**config.mk**
```make
export PLATFORM = asap7
export DESIGN_NAME = adsr_envelope_generator
export DESIGN_NICKNAME = d
export VERILOG_FILES = /design/src/rtl/adsr_envelope_generator.sv
export SDC_FILE = /design/constraint.sdc
export NUM_CORES = 1
export LEC_CHECK = 0
export BUFFER_PORTS_ARGS = -buffer_cell BUFx2_ASAP7_75t_R
export CAP_MARGIN = 0
export CORE_MARGIN = 1.2
export CORE_UTILIZATION = 45
export CORNER = BC
export DETAILED_ROUTE_END_ITERATION = 8
export HOLD_SLACK_MARGIN = 10.0
export PLACE_DENSITY = 0.68
export SYNTH_ARGS = -nofsm -noshare
export SYNTH_HDL_FRONTEND = slang
export SYNTH_SLANG_ARGS = --single-unit
```
**constraint.sdc**
```tcl
# times in ps, capacitances in fF
create_clock -name clock -period 680 [get_ports clock]
set_clock_uncertainty 10 [all_clocks]
set_input_delay 0 -clock clock [delete_from_list [all_inputs] [get_ports clock]]
set_output_delay 0 -clock clock [all_outputs]
set_load 0.5 [all_outputs]
```
**src/rtl/adsr_envelope_generator.sv**
```systemverilog
// Linear ADSR envelope for one voice: a W-bit accumulator stepped once per
// audio tick, with note events handled every clock and registered outputs.
module adsr_envelope_generator #(
  parameter int PARAM_WIDTH    = 7,
  parameter int ENVELOPE_WIDTH = 16,
  parameter int PUSH_BITS      = 8,
  parameter int RATE_SHIFT     = 8
) (
  input  logic                      clock,
  input  logic                      reset_l,
  input  logic                      tick,
  input  logic                      note_on,
  input  logic                      note_off,
  input  logic [PARAM_WIDTH-1:0]    attack_time,
  input  logic [PARAM_WIDTH-1:0]    decay_time,
  input  logic [PARAM_WIDTH-1:0]    sustain_level,
  input  logic [PARAM_WIDTH-1:0]    release_time,
  output logic [ENVELOPE_WIDTH-1:0] envelope,
  output logic [2:0]                phase,
  output logic                      active,
  output logic                      done
);

  localparam int W = ENVELOPE_WIDTH + PUSH_BITS;
  localparam logic [W-1:0] CEIL     = {W{1'b1}};
  localparam logic [W:0]   CEIL_EXT = {1'b0, {W{1'b1}}};

  typedef enum logic [2:0] {
    S_IDLE    = 3'd0,
    S_ATTACK  = 3'd1,
    S_DECAY   = 3'd2,
    S_SUSTAIN = 3'd3,
    S_RELEASE = 3'd4
  } phase_t;

  phase_t                r_phase;
  logic [W-1:0]          r_acc;
  logic                  r_active;
  logic                  r_done;

  // Larger time parameter means a smaller per-tick step, so (2^PW - p) scales it.
  function automatic logic [W:0] step_of(input logic [PARAM_WIDTH-1:0] p);
    logic [PARAM_WIDTH:0] span;
    span    = {1'b1, {PARAM_WIDTH{1'b0}}} - {1'b0, p};
    step_of = {{(W - PARAM_WIDTH){1'b0}}, span} << RATE_SHIFT;
  endfunction

  logic [W:0]                w_step_attack;
  logic [W:0]                w_step_decay;
  logic [W:0]                w_step_release;
  logic [ENVELOPE_WIDTH-1:0] w_sus16;
  logic [W-1:0]              w_sus_acc;
  logic [W:0]                w_sus_ext;
  logic [W:0]                w_acc_ext;
  logic                      w_attack_sat;
  logic                      w_decay_hit;
  logic                      w_release_hit;
  logic [W-1:0]              w_acc_up;
  logic [W-1:0]              w_acc_down_decay;
  logic [W-1:0]              w_acc_down_release;
  logic                      w_releasable;

  assign w_step_attack  = step_of(attack_time);
  assign w_step_decay   = step_of(decay_time);
  assign w_step_release = step_of(release_time);

  // Replicating the sustain level MSB-first maps 0 -> 0 and full-scale -> all ones.
  genvar gi;
  generate
    for (gi = 0; gi < ENVELOPE_WIDTH; gi++) begin : g_sus
      assign w_sus16[ENVELOPE_WIDTH-1-gi] = sustain_level[PARAM_WIDTH-1-(gi % PARAM_WIDTH)];
    end
  endgenerate

  assign w_sus_acc = {w_sus16, {PUSH_BITS{1'b0}}};
  assign w_sus_ext = {1'b0, w_sus_acc};
  assign w_acc_ext = {1'b0, r_acc};

  // Compares carry one guard bit so neither end of the range can wrap.
  assign w_attack_sat  = w_acc_ext >= (CEIL_EXT - w_step_attack);
  assign w_decay_hit   = w_acc_ext <= (w_sus_ext + w_step_decay);
  assign w_release_hit = w_acc_ext <= w_step_release;

  assign w_acc_up           = r_acc + w_step_attack[W-1:0];
  assign w_acc_down_decay   = r_acc - w_step_decay[W-1:0];
  assign w_acc_down_release = r_acc - w_step_release[W-1:0];

  assign w_releasable = (r_phase == S_ATTACK) || (r_phase == S_DECAY) ||
                        (r_phase == S_SUSTAIN);

  always_ff @(posedge clock or negedge reset_l) begin
    if (!reset_l) begin
      r_acc    <= '0;
      r_phase  <= S_IDLE;
      r_active <= 1'b0;
      r_done   <= 1'b0;
    end else begin
      r_done <= 1'b0;
      // Retrigger keeps the accumulator so the new attack starts from the current level.
      if (note_on) begin
        r_phase  <= S_ATTACK;
        r_active <= 1'b1;
      end else if (note_off && w_releasable) begin
        r_phase  <= S_RELEASE;
        r_active <= 1'b1;
      end else if (tick) begin
        case (r_phase)
          S_IDLE: begin
            r_acc <= '0;
          end
          S_ATTACK: begin
            if (w_attack_sat) begin
              r_acc   <= CEIL;
              r_phase <= S_DECAY;
            end else begin
              r_acc <= w_acc_up;
            end
          end
          S_DECAY: begin
            if (w_decay_hit) begin
              r_acc   <= w_sus_acc;
              r_phase <= S_SUSTAIN;
            end else begin
              r_acc <= w_acc_down_decay;
            end
          end
          S_SUSTAIN: begin
            r_acc <= w_sus_acc;
          end
          S_RELEASE: begin
            if (w_release_hit) begin
              r_acc    <= '0;
              r_phase  <= S_IDLE;
              r_active <= 1'b0;
              r_done   <= 1'b1;
            end else begin
              r_acc <= w_acc_down_release;
            end
          end
          default: begin
            r_acc    <= '0;
            r_phase  <= S_IDLE;
            r_active <= 1'b0;
          end
        endcase
      end
    end
  end

  assign envelope = r_acc[W-1:PUSH_BITS];
  assign phase    = r_phase;
  assign active   = r_active;
  assign done     = r_done;

endmodule

```
**Word-level counts from Yosys, hierarchy flattened**

Index checks and enable logic that the tools add are counted.

- Muxes and demuxes: 21
- Bitwise operators: 2
- $lt $le $gt $ge: 3
- Add/sub/neg operators: 8
- Equality and inequality tests: 9
- Reduce and logical (&&, ||, !) cells: 10

Operators with widths:

| cell | count |
|---|---|
| $pmux 24 s4 | 1 |
| $mux 24 | 3 |
| $sub 24x16->24 | 2 |
| $add 24x16->25 | 1 |
| $ge 24x25->1 | 1 |
| $le 24x25->1 | 1 |
| $sub 24x16->25 const A | 1 |
| $add 24x16->24 | 1 |
| $le 24x16->1 | 1 |
| $sub 8x7->8 const A | 3 |
| $mux 3 | 6 |
| $pmux 3 s4 | 1 |
| $mux 1 | 9 |
| $ne 4x3->1 const B | 2 |
| $eq 3x2->1 const B | 2 |
| $ne 3x1->1 const B | 2 |
| $reduce_and 3->1 | 2 |
| $reduce_and 5->1 | 1 |
| $ne 4x4->1 const B | 1 |
| $reduce_or 4->1 | 1 |
| $eq 3x1->1 const B | 1 |
| $eq 3x3->1 const B | 1 |
| $logic_not 3->1 | 1 |
| $reduce_bool 3->1 | 1 |
| 5 further kinds | 7 |

- Logic and storage cells: 57
- Output and inout bits: 21
- Bits of input ports: 33
- Flip-flop bits (word level): 29

**Depth between registers and ports, before layout**

Gate-level depths: netlist (run 1).

- Depth after elaboration: 8
- Mapped depth: 19
- Gate-level depth less buffers: 17

**Least setup slack after synthesis (run 1)**

Ideal clock, no wire load.

- Kind: register to register
- Start point: reg r_acc[8]
- End point: reg r_acc[16]
- Arrival time: 410.7 ps
- Setup slack: 244.3 ps
- Cell stages (with the launch flop): 18
- Setup time: 15.0 ps
- Buffers on the path: 2
- Path through: DFFASRHQNx1 -> BUFx2 -> AND2x2 -> FAx1 -> FAx1 -> INVx1 -> FAx1 -> MAJx2 -> MAJx2 -> OA211x2 -> OR5x1 -> OAI21x1 -> AND2x2 -> BUFx2 -> AO221x1 -> OAI21x1 -> OA211x2 -> AOI21x1

- Cells in the longest elaborated chain, start to end: 3
- Elaborated cells between the ends (all ways): 10
- Those cells by class: add/sub (3); order compare (3); mux (4)

Ends and longest elaborated chain:

| what | RTL line | RTL |
|---|---|---|
| start: declaration | 37 | `logic [W-1:0] r_acc;` |
| start signal: assignment | 116 | `r_acc <= w_acc_up;` |
| start signal: assignment | 121 | `r_acc <= w_sus_acc;` |
| start signal: assignment | 124 | `r_acc <= w_acc_down_decay;` |
| $sub 24x16->24, or another cell as far along | 86 | `assign w_acc_down_release = r_acc - w_step_release[W-1:0];` |
| $mux 24, on equally long branches | 131, 112, 120 |  |
| $pmux 24 s4 * | 107 | `case (r_phase)` |

Mark *: on every way between the ends. The rest lies on a longest branch, timed or not.
A chain may end at the register's enable or synchronous reset.

**Worst setup path after layout (run 1)**

- Start point: reg r_acc[8]
- End point: reg r_acc[22]

The elaborated chain is that of the path after synthesis.

==> summary.txt, run 1 <==
outcome: finished, final reports clean
count of unique library cells instantiated by Yosys: 53
post-CTS setup buffer count: 0
yosys warns: 1
Max Transition Viols Final: 0
Slew @ Worst Pin: 108 ps
clock power share: 0.031
M2 wire length: 613 microns
CP max FO: 21
final HPWL from detailed placement: 1370 microns
Pleak: 49.2 nW
Area growth syn-to-layout: 6.08%
Sw Share: 0.463
sequential share of power: 0.191
cell mode on critical path: FAx1
Rows: 46
Boundary Pins: 54
Layout Cell Area excl Fill: 78.1 sq um
post-route ant nets: 0
Worst R2R End: r_acc[22]$_DFFE_PN0P_
CP bufs+invs: 2
delay-heaviest family, CP: simple AND/OR/NAND/NOR gates
dominant synthesized flop cell: DFFASRHQNx1
ANT cells: 0
final period utilization: 0.731
Critical Path Stages: 17
CP required: 698 ps
Core Region: 158 sq um
gr ovfl total: 0
clock sinks: 22
vias per cell: 7.85
commonest non-fill, non-tap cell in the layout: BUFx2
Fill cells: 859
Hold Violations, Final: 0
Max-slew headroom: 0.663
Critical Path Start: r_acc[8]$_DFFE_PN0P_
register area share after synthesis: 0.113
Crit Path Class: flip-flop to flip-flop
wire length per cell: 2.31 microns
Mapped Cells: 613
Hold Path Class: primary input to flip-flop
sw power: 400 uW
Int Power: 464 uW
crit path time final: 497 ps
I/O Buffers: 53
M4 Wirelength: 161 microns
synthesized cell area: 73.6 sq um
Die Y: 15.2 microns
Routed WL: 1740 microns
post-synthesis async set-or-reset flop share: 1.00
largest net degree at the start of global routing: 23
die area: 231 sq um
WL M3: 921 microns
RSZ-0062 raised after global routing: no
Area contributors post-synth: XNOR2x2, DFFASRHQNx1, AO21x1
CP Capture Point: r_acc[22]$_DFFE_PN0P_
max incr delay on CP: 70 ps
GRT Total Usage: 0.0910
vias in the first global route: 5,476
synthesized area per cell: 0.120 sq um
routability cong.: 0.583
Pre-antenna DRT Iters: 4
CTS clock-pin slew for the worst setup and hold paths: 20 ps
final setup TNS: 0 ps
worst r2r src: r_acc[8]$_DFFE_PN0P_
Iteration-0 DRC Markers: 152
H-tree depth: 1
# DRC: 0
final setup vio count: 0
initial core utilization: 0.465
FMAX: 2010 MHz
CTS Root Cell: BUFx4
first-pass GRT wire length: 2750 microns
most frequent cells in the layout: BUFx2, XNOR2x2, INVx1
MaxCap Viol Count: 0
TritonCTS clock tree: done
power share of the combinational group: 0.778
CTS Buf Count: 3
Max stage delay cell, worst path: DFFASRHQNx1
IR Drop Worst-Case VDD: 0.00212 V
Final #Nets: 705
Yosys top cell area share: 0.137
P per Cell Area: 11,100 mW/mm^2
fraction of layout cells with a size suffix above 1: 0.457
CP Data Arrival Time: 515 ps
placed cell areas: 75.3 sq um
Yosys top cell by area: XNOR2x2
flop2flop setup slack: 183 ps
crit path launch type: flip-flop
total number of vias: 5,893
die width: 15.2 microns
worst path cell trace: AND2x2, FAx1, FAx1, INVx1, FAx1, MAJx2, MAJx2, OA211x2, OR5x1, OAI21x1, AND2x2, AND4x1, AO21x1, AO221x1, NOR2x1, AOI22x1, BUFx2
clock insertion delay at the later pin of the skew report: 41 ps
critical path capture point type: flip-flop
synthesis-stage register bit count: 22
r2r worst-path depth: 17
clk buf depth: 2
[routing by layer]
layer	global-route usage	part of all wire
M2	0.198	0.35
M3	0.203	0.53
M4	0.0192	0.093
M5	0.0150	0.024
M6	0	0
M7	0	0
[synthesized netlist by cell type, drive strengths merged (12+ instances only)]
cell type  number
OA211          16
MAJ            19
OR3            27
AO21           42
AO221          14
OR5            12
OAI21          12
XNOR2          65
AND2           23
INV            62
NOR2           24
OA21           20
BUF            65
OA22           14
XOR2           16
NAND2          24
AND3           23
DFFASRHQN      22
OR2            18
[per-stage QoR]
step           power [mW]   util  cells  setup slack [ps]  hold slack, ps
3_5_place_dp        0.825  0.476    714               193            3.16
3_3_place_gp        0.821  0.476    714               199            3.46
2_1_floorplan       0.789      -    634               244           -26.9
5_1_grt             0.895  0.493    751               172            14.3
4_1_cts             0.862  0.493    751               189            11.8
6_report            0.864  0.493    751               183            12.7
[how the worst min path moves through the flow]
| stage | startpoint | end | slack, ps | cells past startpoint |
|---|---|---|---|---|
| after global routing | sustain_level[1] | r_acc[18]$_DFFE_PN0P_ | 14 | 5 |
| after global placement | reset_l | active$_DFFE_PN0P_ | 3 | 1 |
| after detailed placement | reset_l | active$_DFFE_PN0P_ | 3 | 1 |
| after floorplan | reset_l | active$_DFFE_PN0P_ | -27 | 0 |
| final | attack_time[5] | r_acc[6]$_DFFE_PN0P_ | 13 | 6 |
| after CTS | sustain_level[1] | r_acc[18]$_DFFE_PN0P_ | 12 | 5 |
[area by class of cell]
cell class | count | area, sq um | share of cell area
multi-input combinational | 463 | 56.7 | 0.726
sequential | 22 | 8.34 | 0.107
timing repair buffer | 87 | 6.34 | 0.0812
inverter | 62 | 2.73 | 0.0349
tap | 92 | 2.68 | 0.0344
tie | 22 | 0.962 | 0.0123
clock buffer | 3 | 0.306 | 0.00392
[state kept, by name, summed over array words and instances, names as in the netlist]
name and count:
done 1, active 1, phase 3, r_acc 17
[power by group through the flow]
stage          Clock (mW)  Combinational, mW  Sequential (mW)
2_1_floorplan           0              0.692           0.0975
3_3_place_gp            0              0.655            0.166
3_5_place_dp            0              0.659            0.166
4_1_cts            0.0272              0.670            0.165
5_1_grt            0.0287              0.697            0.169
6_report           0.0271              0.672            0.165
[what timing repair did]
action | in CTS | in global routing
gates resized for setup | 0 | 0
endpoints found under the setup margin | 0 | 0
endpoints found under the hold margin | 38 | 0
hold buffers | 34 | 0
[tightest hold or removal path: stages]
cell and delay, ps:
BUFx2 13, OR3x1 12, AO21x1 14, OA21x2 15, OR5x1 15, AOI21x1 7
[cell families (layout without fill, tap and decap cells)]
| group | after synthesis | in the layout | synth area share |
|---|---|---|---|
| compound gates | 169 | 169 | 0.285 |
| xor+xnor | 81 | 81 | 0.177 |
| fa+ha+maj | 30 | 30 | 0.0644 |
| buf+inv | 127 | 152 | 0.115 |
| flops | 22 | 22 | 0.113 |
| other cells | 1 | 22 | 0.000594 |
| simple gates | 183 | 183 | 0.244 |
(Power assumes the default switching activity.)
==> run 2: changes to the inputs <==
Clock period 680 ps to 510 ps, I/O delays scaled along.
==> summary.txt, run 2 (synthesis results as in run 1) <==
FMAX: 2140 MHz (+6.3%)
commonest non-fill, non-tap cell in the layout: BUFx2
worst path cell trace: AND2x2, FAx1, FAx1, INVx1, FAx1, MAJx2, MAJx2, OA211x2, OR5x1, OAI21x1, AND2x2, AO221x1, OAI21x1, OA211x2, OA21x2, AOI211x1
die area: 231 sq um (unchanged)
WL M3: 896 microns (-2.7%)
Worst R2R End: r_acc[8]$_DFFE_PN0P_
largest net degree at the start of global routing: 23 (unchanged)
CP required: 528 ps (-170 ps)
clock sinks: 22 (unchanged)
outcome: finished, final reports clean
RSZ-0062 raised after global routing: no
Boundary Pins: 54 (unchanged)
M2 wire length: 596 microns (-2.8%)
critical path capture point type: flip-flop
CP max FO: 21 (unchanged)
ANT cells: 0 (unchanged)
first-pass GRT wire length: 2670 microns (-2.7%)
M4 Wirelength: 175 microns (+8.7%)
pre-CTS setup slack: 42.5 ps (-150 ps)
Routed WL: 1710 microns (-1.5%)
H-tree depth: 1 (unchanged)
Rows: 46 (unchanged)
Pleak: 49.7 nW (+0.96%)
Max stage delay cell, worst path: DFFASRHQNx1
most frequent cells in the layout: BUFx2, XNOR2x2, INVx1
max incr delay on CP: 45 ps (-25 ps)
flop2flop setup slack: 42 ps (-141 ps)
final setup TNS: 0 ps (unchanged)
CTS Buf Count: 3 (unchanged)
Hold Violations, Final: 0 (unchanged)
cell mode on critical path: FAx1
CP Data Arrival Time: 486 ps (-30 ps)
vias per cell: 7.89 (+0.54%)
Final #Nets: 711 (+0.85%)
Iteration-0 DRC Markers: 172 (+13%)
# DRC: 0 (unchanged)
vias in the first global route: 5,472 (-0.073%)
gr ovfl total: 0 (unchanged)
Pre-antenna DRT Iters: 4 (unchanged)
Die Y: 15.2 microns (unchanged)
CTS clock-pin slew for the worst setup and hold paths: 22 ps (+2 ps)
die width: 15.2 microns (unchanged)
Area growth syn-to-layout: 6.89%
I/O Buffers: 53 (unchanged)
MaxCap Viol Count: 0 (unchanged)
clock insertion delay at the later pin of the skew report: 42 ps (about the same)
Final Core Density: 0.497 (+0.00378)
final HPWL from detailed placement: 1350 microns (-1.6%)
final setup vio count: 0 (unchanged)
Crit Path Class: flip-flop to flip-flop
CTS Root Cell: BUFx4
P per Cell Area: 14,800 mW/mm^2 (+34%)
worst r2r src: r_acc[8]$_DFFE_PN0P_
routability cong.: 0.600 (+2.8%)
final period utilization: 0.917 (+0.186)
max reg flops: 17 (unchanged)
delay-heaviest family, CP: compound AO/OA/AOI/OAI gates
wire length per cell: 2.26 microns (-2.4%)
post-route ant nets: 0 (unchanged)
initial core utilization: 0.465 (unchanged)
crit path launch type: flip-flop
Largest Register: r_acc
total number of vias: 5,980 (+1.5%)
TritonCTS clock tree: done
Hold Path Class: primary input to async pin
Slew @ Worst Pin: 111 ps (+3.39 ps)
Core Region: 158 sq um (unchanged)
Tot Pwr: 1.17 mW (+35%)
Max-slew headroom: 0.652 (-0.0106)
Max Transition Viols Final: 0 (unchanged)
CP bufs+invs: 1 (-1)
IR Drop Worst-Case VDD: 0.00280 V (+32%)
r2r worst-path depth: 16 (-1)
crit path time final: 468 ps (-29.5 ps)
GRT Total Usage: 0.0881 (-0.00285)
clk buf depth: 2 (unchanged)
final worst setup slack: 42.1 ps (-141 ps)
fraction of layout cells with a size suffix above 1: 0.462 (+0.00571)
-- run 2: changes by cell type in the layout (fill, tap and decap cells not counted) --
cell	delta
INVx3	+1
BUFx3	+6
-- run 2: routing by layer --
layer  GRT usage  vias to the layer above  part of all wire
M1             -                     2224                 -
M2         0.195                     3317              0.35
M3         0.193                      395              0.52
M4        0.0174                       44              0.10
M5        0.0161                        0             0.025
M6             0                        0                 0
M7             0                        -                 0
-- run 2: worst max path at each step --
stage / slack (ps) / end / start / cells past startpoint
finish: 42 / r_acc[8]$_DFFE_PN0P_ / r_acc[8]$_DFFE_PN0P_ / 16
global route: 31 / r_acc[8]$_DFFE_PN0P_ / r_acc[8]$_DFFE_PN0P_ / 16
CTS: 49 / r_acc[8]$_DFFE_PN0P_ / r_acc[8]$_DFFE_PN0P_ / 16
detailed placement: 43 / r_acc[21]$_DFFE_PN0P_ / decay_time[1] / 17
global placement: 48 / r_acc[21]$_DFFE_PN0P_ / decay_time[1] / 17
floorplan: 74 / r_acc[16]$_DFFE_PN0P_ / r_acc[8]$_DFFE_PN0P_ / 17
-- run 2: per-stage QoR --
step / cells / hold slack, ps / cell area [sq um]
4_1_cts: 758 / 10.8 / 78.7
2_1_floorplan: 634 / -26.9 / 74.5
3_5_place_dp: 720 / 3.23 / 75.8
6_report: 758 / 12.8 / 78.7
5_1_grt: 758 / 14.8 / 78.7
3_3_place_gp: 720 / 3.56 / 75.8
-- run 2: cell type report --
cell class	instances	area, sq um
fillers	854	79.6
multi-input cells	463	56.7
flip-flops and latches	22	8.34
repair buffers	93	6.87
inverters	62	2.73
well taps	92	2.68
tie cells	22	0.962
clock buffers	3	0.306
clock inverters	1	0.0729
-- run 2: tightest hold or removal path: cells and delay by family --
| family | cells | cell delay [ps] |
|---|---|---|
| buffers and inverters | 6 | 92 |
-- run 2: where the power goes --
part           total [mW]  leakage [nW]  internal [mW]  switching, mW
Clock              0.0384         0.277         0.0153         0.0231
Sequential          0.198          2.59          0.109         0.0898
Combinational       0.932          46.8          0.506          0.426
-- run 2: what timing repair did --
| action | in CTS | in global routing |
|---|---|---|
| hold buffers | 34 | 0 |
| setup buffers | 0 | 0 |
| endpoints found under the hold margin | 38 | 0 |
| resized for setup | 0 | 0 |
==> run 3: changes to the inputs <==
Settings changed: CORE_ASPECT_RATIO set to 0.9.
==> summary.txt, run 3 (synthesis results as in run 1) <==
outcome: finished, final reports clean
initial core utilization: 0.463 (-0.00239)
CTS Root Cell: BUFx4
die width: 15.9 microns (+4.6%)
final std cells w/o fill: 753 (-0.66%)
final setup TNS: 0 ps (unchanged)
Core Region: 159 sq um (+0.52%)
clock insertion delay at the later pin of the skew report: 42 ps (about the same)
post-route ant nets: 0 (unchanged)
Iteration-0 DRC Markers: 189 (+9.9%)
delay-heaviest family, CP: simple AND/OR/NAND/NOR gates
Max Transition Viols Final: 0 (unchanged)
first-pass GRT wire length: 2710 microns (+1.5%)
Final #Nets: 710 (-0.14%)
IR Drop Worst-Case VDD: 0.00284 V (+1.6%)
TritonCTS clock tree: done
Critical Path Start: r_acc[8]$_DFFE_PN0P_
FMAX: 2150 MHz (+0.45%)
commonest non-fill, non-tap cell in the layout: BUFx2
vias in the first global route: 5,477 (+0.091%)
CP bufs+invs: 2 (+1)
fraction of layout cells with a size suffix above 1: 0.462 (-0.000808)
largest net degree at the start of global routing: 23 (unchanged)
placed cell areas: 75.6 sq um (-0.27%)
routability cong.: 0.600 (about the same)
final period utilization: 0.913 (-0.00409)
cell mode on critical path: FAx1
# DRC: 0 (unchanged)
Routed WL: 1730 microns (+0.82%)
worst path cell trace: AND2x2, FAx1, FAx1, INVx1, FAx1, MAJx2, MAJx2, OA211x2, OR5x1, OAI21x1, AND2x2, AND4x1, AO21x1, AO221x1, NOR2x1, AOI22x1, BUFx2
CP required: 530 ps (+2 ps)
Hold Path Class: primary input to flip-flop
Die Y: 14.5 microns (-4.3%)
Boundary Pins: 54 (unchanged)
total number of vias: 5,959 (-0.35%)
final setup vio count: 0 (unchanged)
post-CTS setup buffer count: 0 (unchanged)
Pre-antenna DRT Iters: 4 (unchanged)
Pleak: 49.7 nW (about the same)
crit path time final: 466 ps (-2.09 ps)
CTS Buf Count: 3 (unchanged)
CP max FO: 21 (unchanged)
Hold Violations, Final: 0 (unchanged)
clk buf depth: 2 (unchanged)
CP Data Arrival Time: 486 ps (about the same)
hold path start: sustain_level[1]
clock sinks: 22 (unchanged)
wire length per cell: 2.29 microns (+1.5%)
ANT cells: 0 (unchanged)
max incr delay on CP: 45 ps (about the same)
final HPWL from detailed placement: 1350 microns (+0.52%)
RSZ-0062 raised after global routing: no
Max stage delay cell, worst path: AND2x2
Largest Register: r_acc
Final Core Density: 0.494 (-0.00319)
Placed Cells: 715 (-0.69%)
CTS clock-pin slew for the worst setup and hold paths: 21 ps (about the same)
max reg flops: 17 (unchanged)
critical path capture point type: flip-flop
H-tree depth: 1 (unchanged)
CTS resizes: 0 (unchanged)
vias per cell: 7.91 (+0.31%)
Max-slew headroom: 0.660 (+0.00761)
Crit Path Class: flip-flop to flip-flop
most frequent cells in the layout: BUFx2, XNOR2x2, INVx1
crit path launch type: flip-flop
MaxCap Viol Count: 0 (unchanged)
gr ovfl total: 0 (unchanged)
WHS: 11.6 ps (-1.16 ps)
Slew @ Worst Pin: 109 ps (-2.44 ps)
die area: 231 sq um (about the same)
Rows: 44 (-4.3%)
Fill cells: 882 (+3.3%)
P per Cell Area: 14,900 mW/mm^2 (+0.66%)
Area growth syn-to-layout: 6.75%
GRT Total Usage: 0.0895 (+0.00134)
worst r2r src: r_acc[8]$_DFFE_PN0P_
I/O Buffers: 53 (unchanged)
Layout Cell Area excl Fill: 78.6 sq um (-0.13%)
==> run 3: metal layers <==
layer  vias up  global-route usage  routed length, microns
M7           -                   0                       0
M6           0                   0                       0
M5           2              0.0103                      31
M4          39              0.0179                     186
M3         383               0.188                     864
M2        3312               0.214                     641
M1        2223                   -                       -
==> run 3: worst reg2reg max path: stages, from the launching register on <==
cell and delay, ps:
DFFASRHQNx1 45, AND2x2 21, FAx1 20, FAx1 24
INVx1 15, FAx1 23, MAJx2 31, MAJx2 24
OA211x2 23, OR5x1 45, OAI21x1 28, AND2x2 46
AND4x1 32, AO21x1 12, AO221x1 20, NOR2x1 9
AOI22x1 13, BUFx2 16
==> run 3: path summary, 6_finish.rpt <==
kind                                              end  slack (ps)  cells past startpoint
worst max-delay path            r_acc[22]$_DFFE_PN0P_          44                     17
max in group asynchronous       r_acc[10]$_DFFE_PN0P_         457                      6
worst max register to register  r_acc[22]$_DFFE_PN0P_          44                     17
worst min register to register   r_acc[6]$_DFFE_PN0P_          45                      1
min in group asynchronous              done$_DFF_PN0_          14                      6
worst min-delay path            r_acc[18]$_DFFE_PN0P_          12                      5
==> run 3: timing repair <==
item                       CTS  global route
hold buffers                34             0
setup endpoints to repair    0             0
hold endpoints to repair    38             0
==> run 3: stage by stage <==
stage / setup WS, ps / total power, mW
global placement: 40.6 / 1.10
detailed placement: 36.7 / 1.11
global route: 29.0 / 1.22
floorplan: 74.3 / 1.05
finish: 44.2 / 1.17
CTS: 48.0 / 1.17
==> run 3: layout make-up <==
type / count / area (sq um) / area share
Tap cell: 88 / 2.57 / 0.0327
Timing Repair Buffer: 92 / 6.78 / 0.0863
Sequential cell: 22 / 8.34 / 0.106
Clock buffer: 4 / 0.481 / 0.00612
Multi-Input combinational cell: 463 / 56.7 / 0.722
Tie cell: 22 / 0.962 / 0.0122
Inverter: 62 / 2.73 / 0.0347
==> run 3: where the power goes <==
group	internal (mW)	leakage (nW)	switching [mW]
combinational	0.505	46.8	0.424
sequential	0.109	2.59	0.0909
clock	0.0230	0.381	0.0228
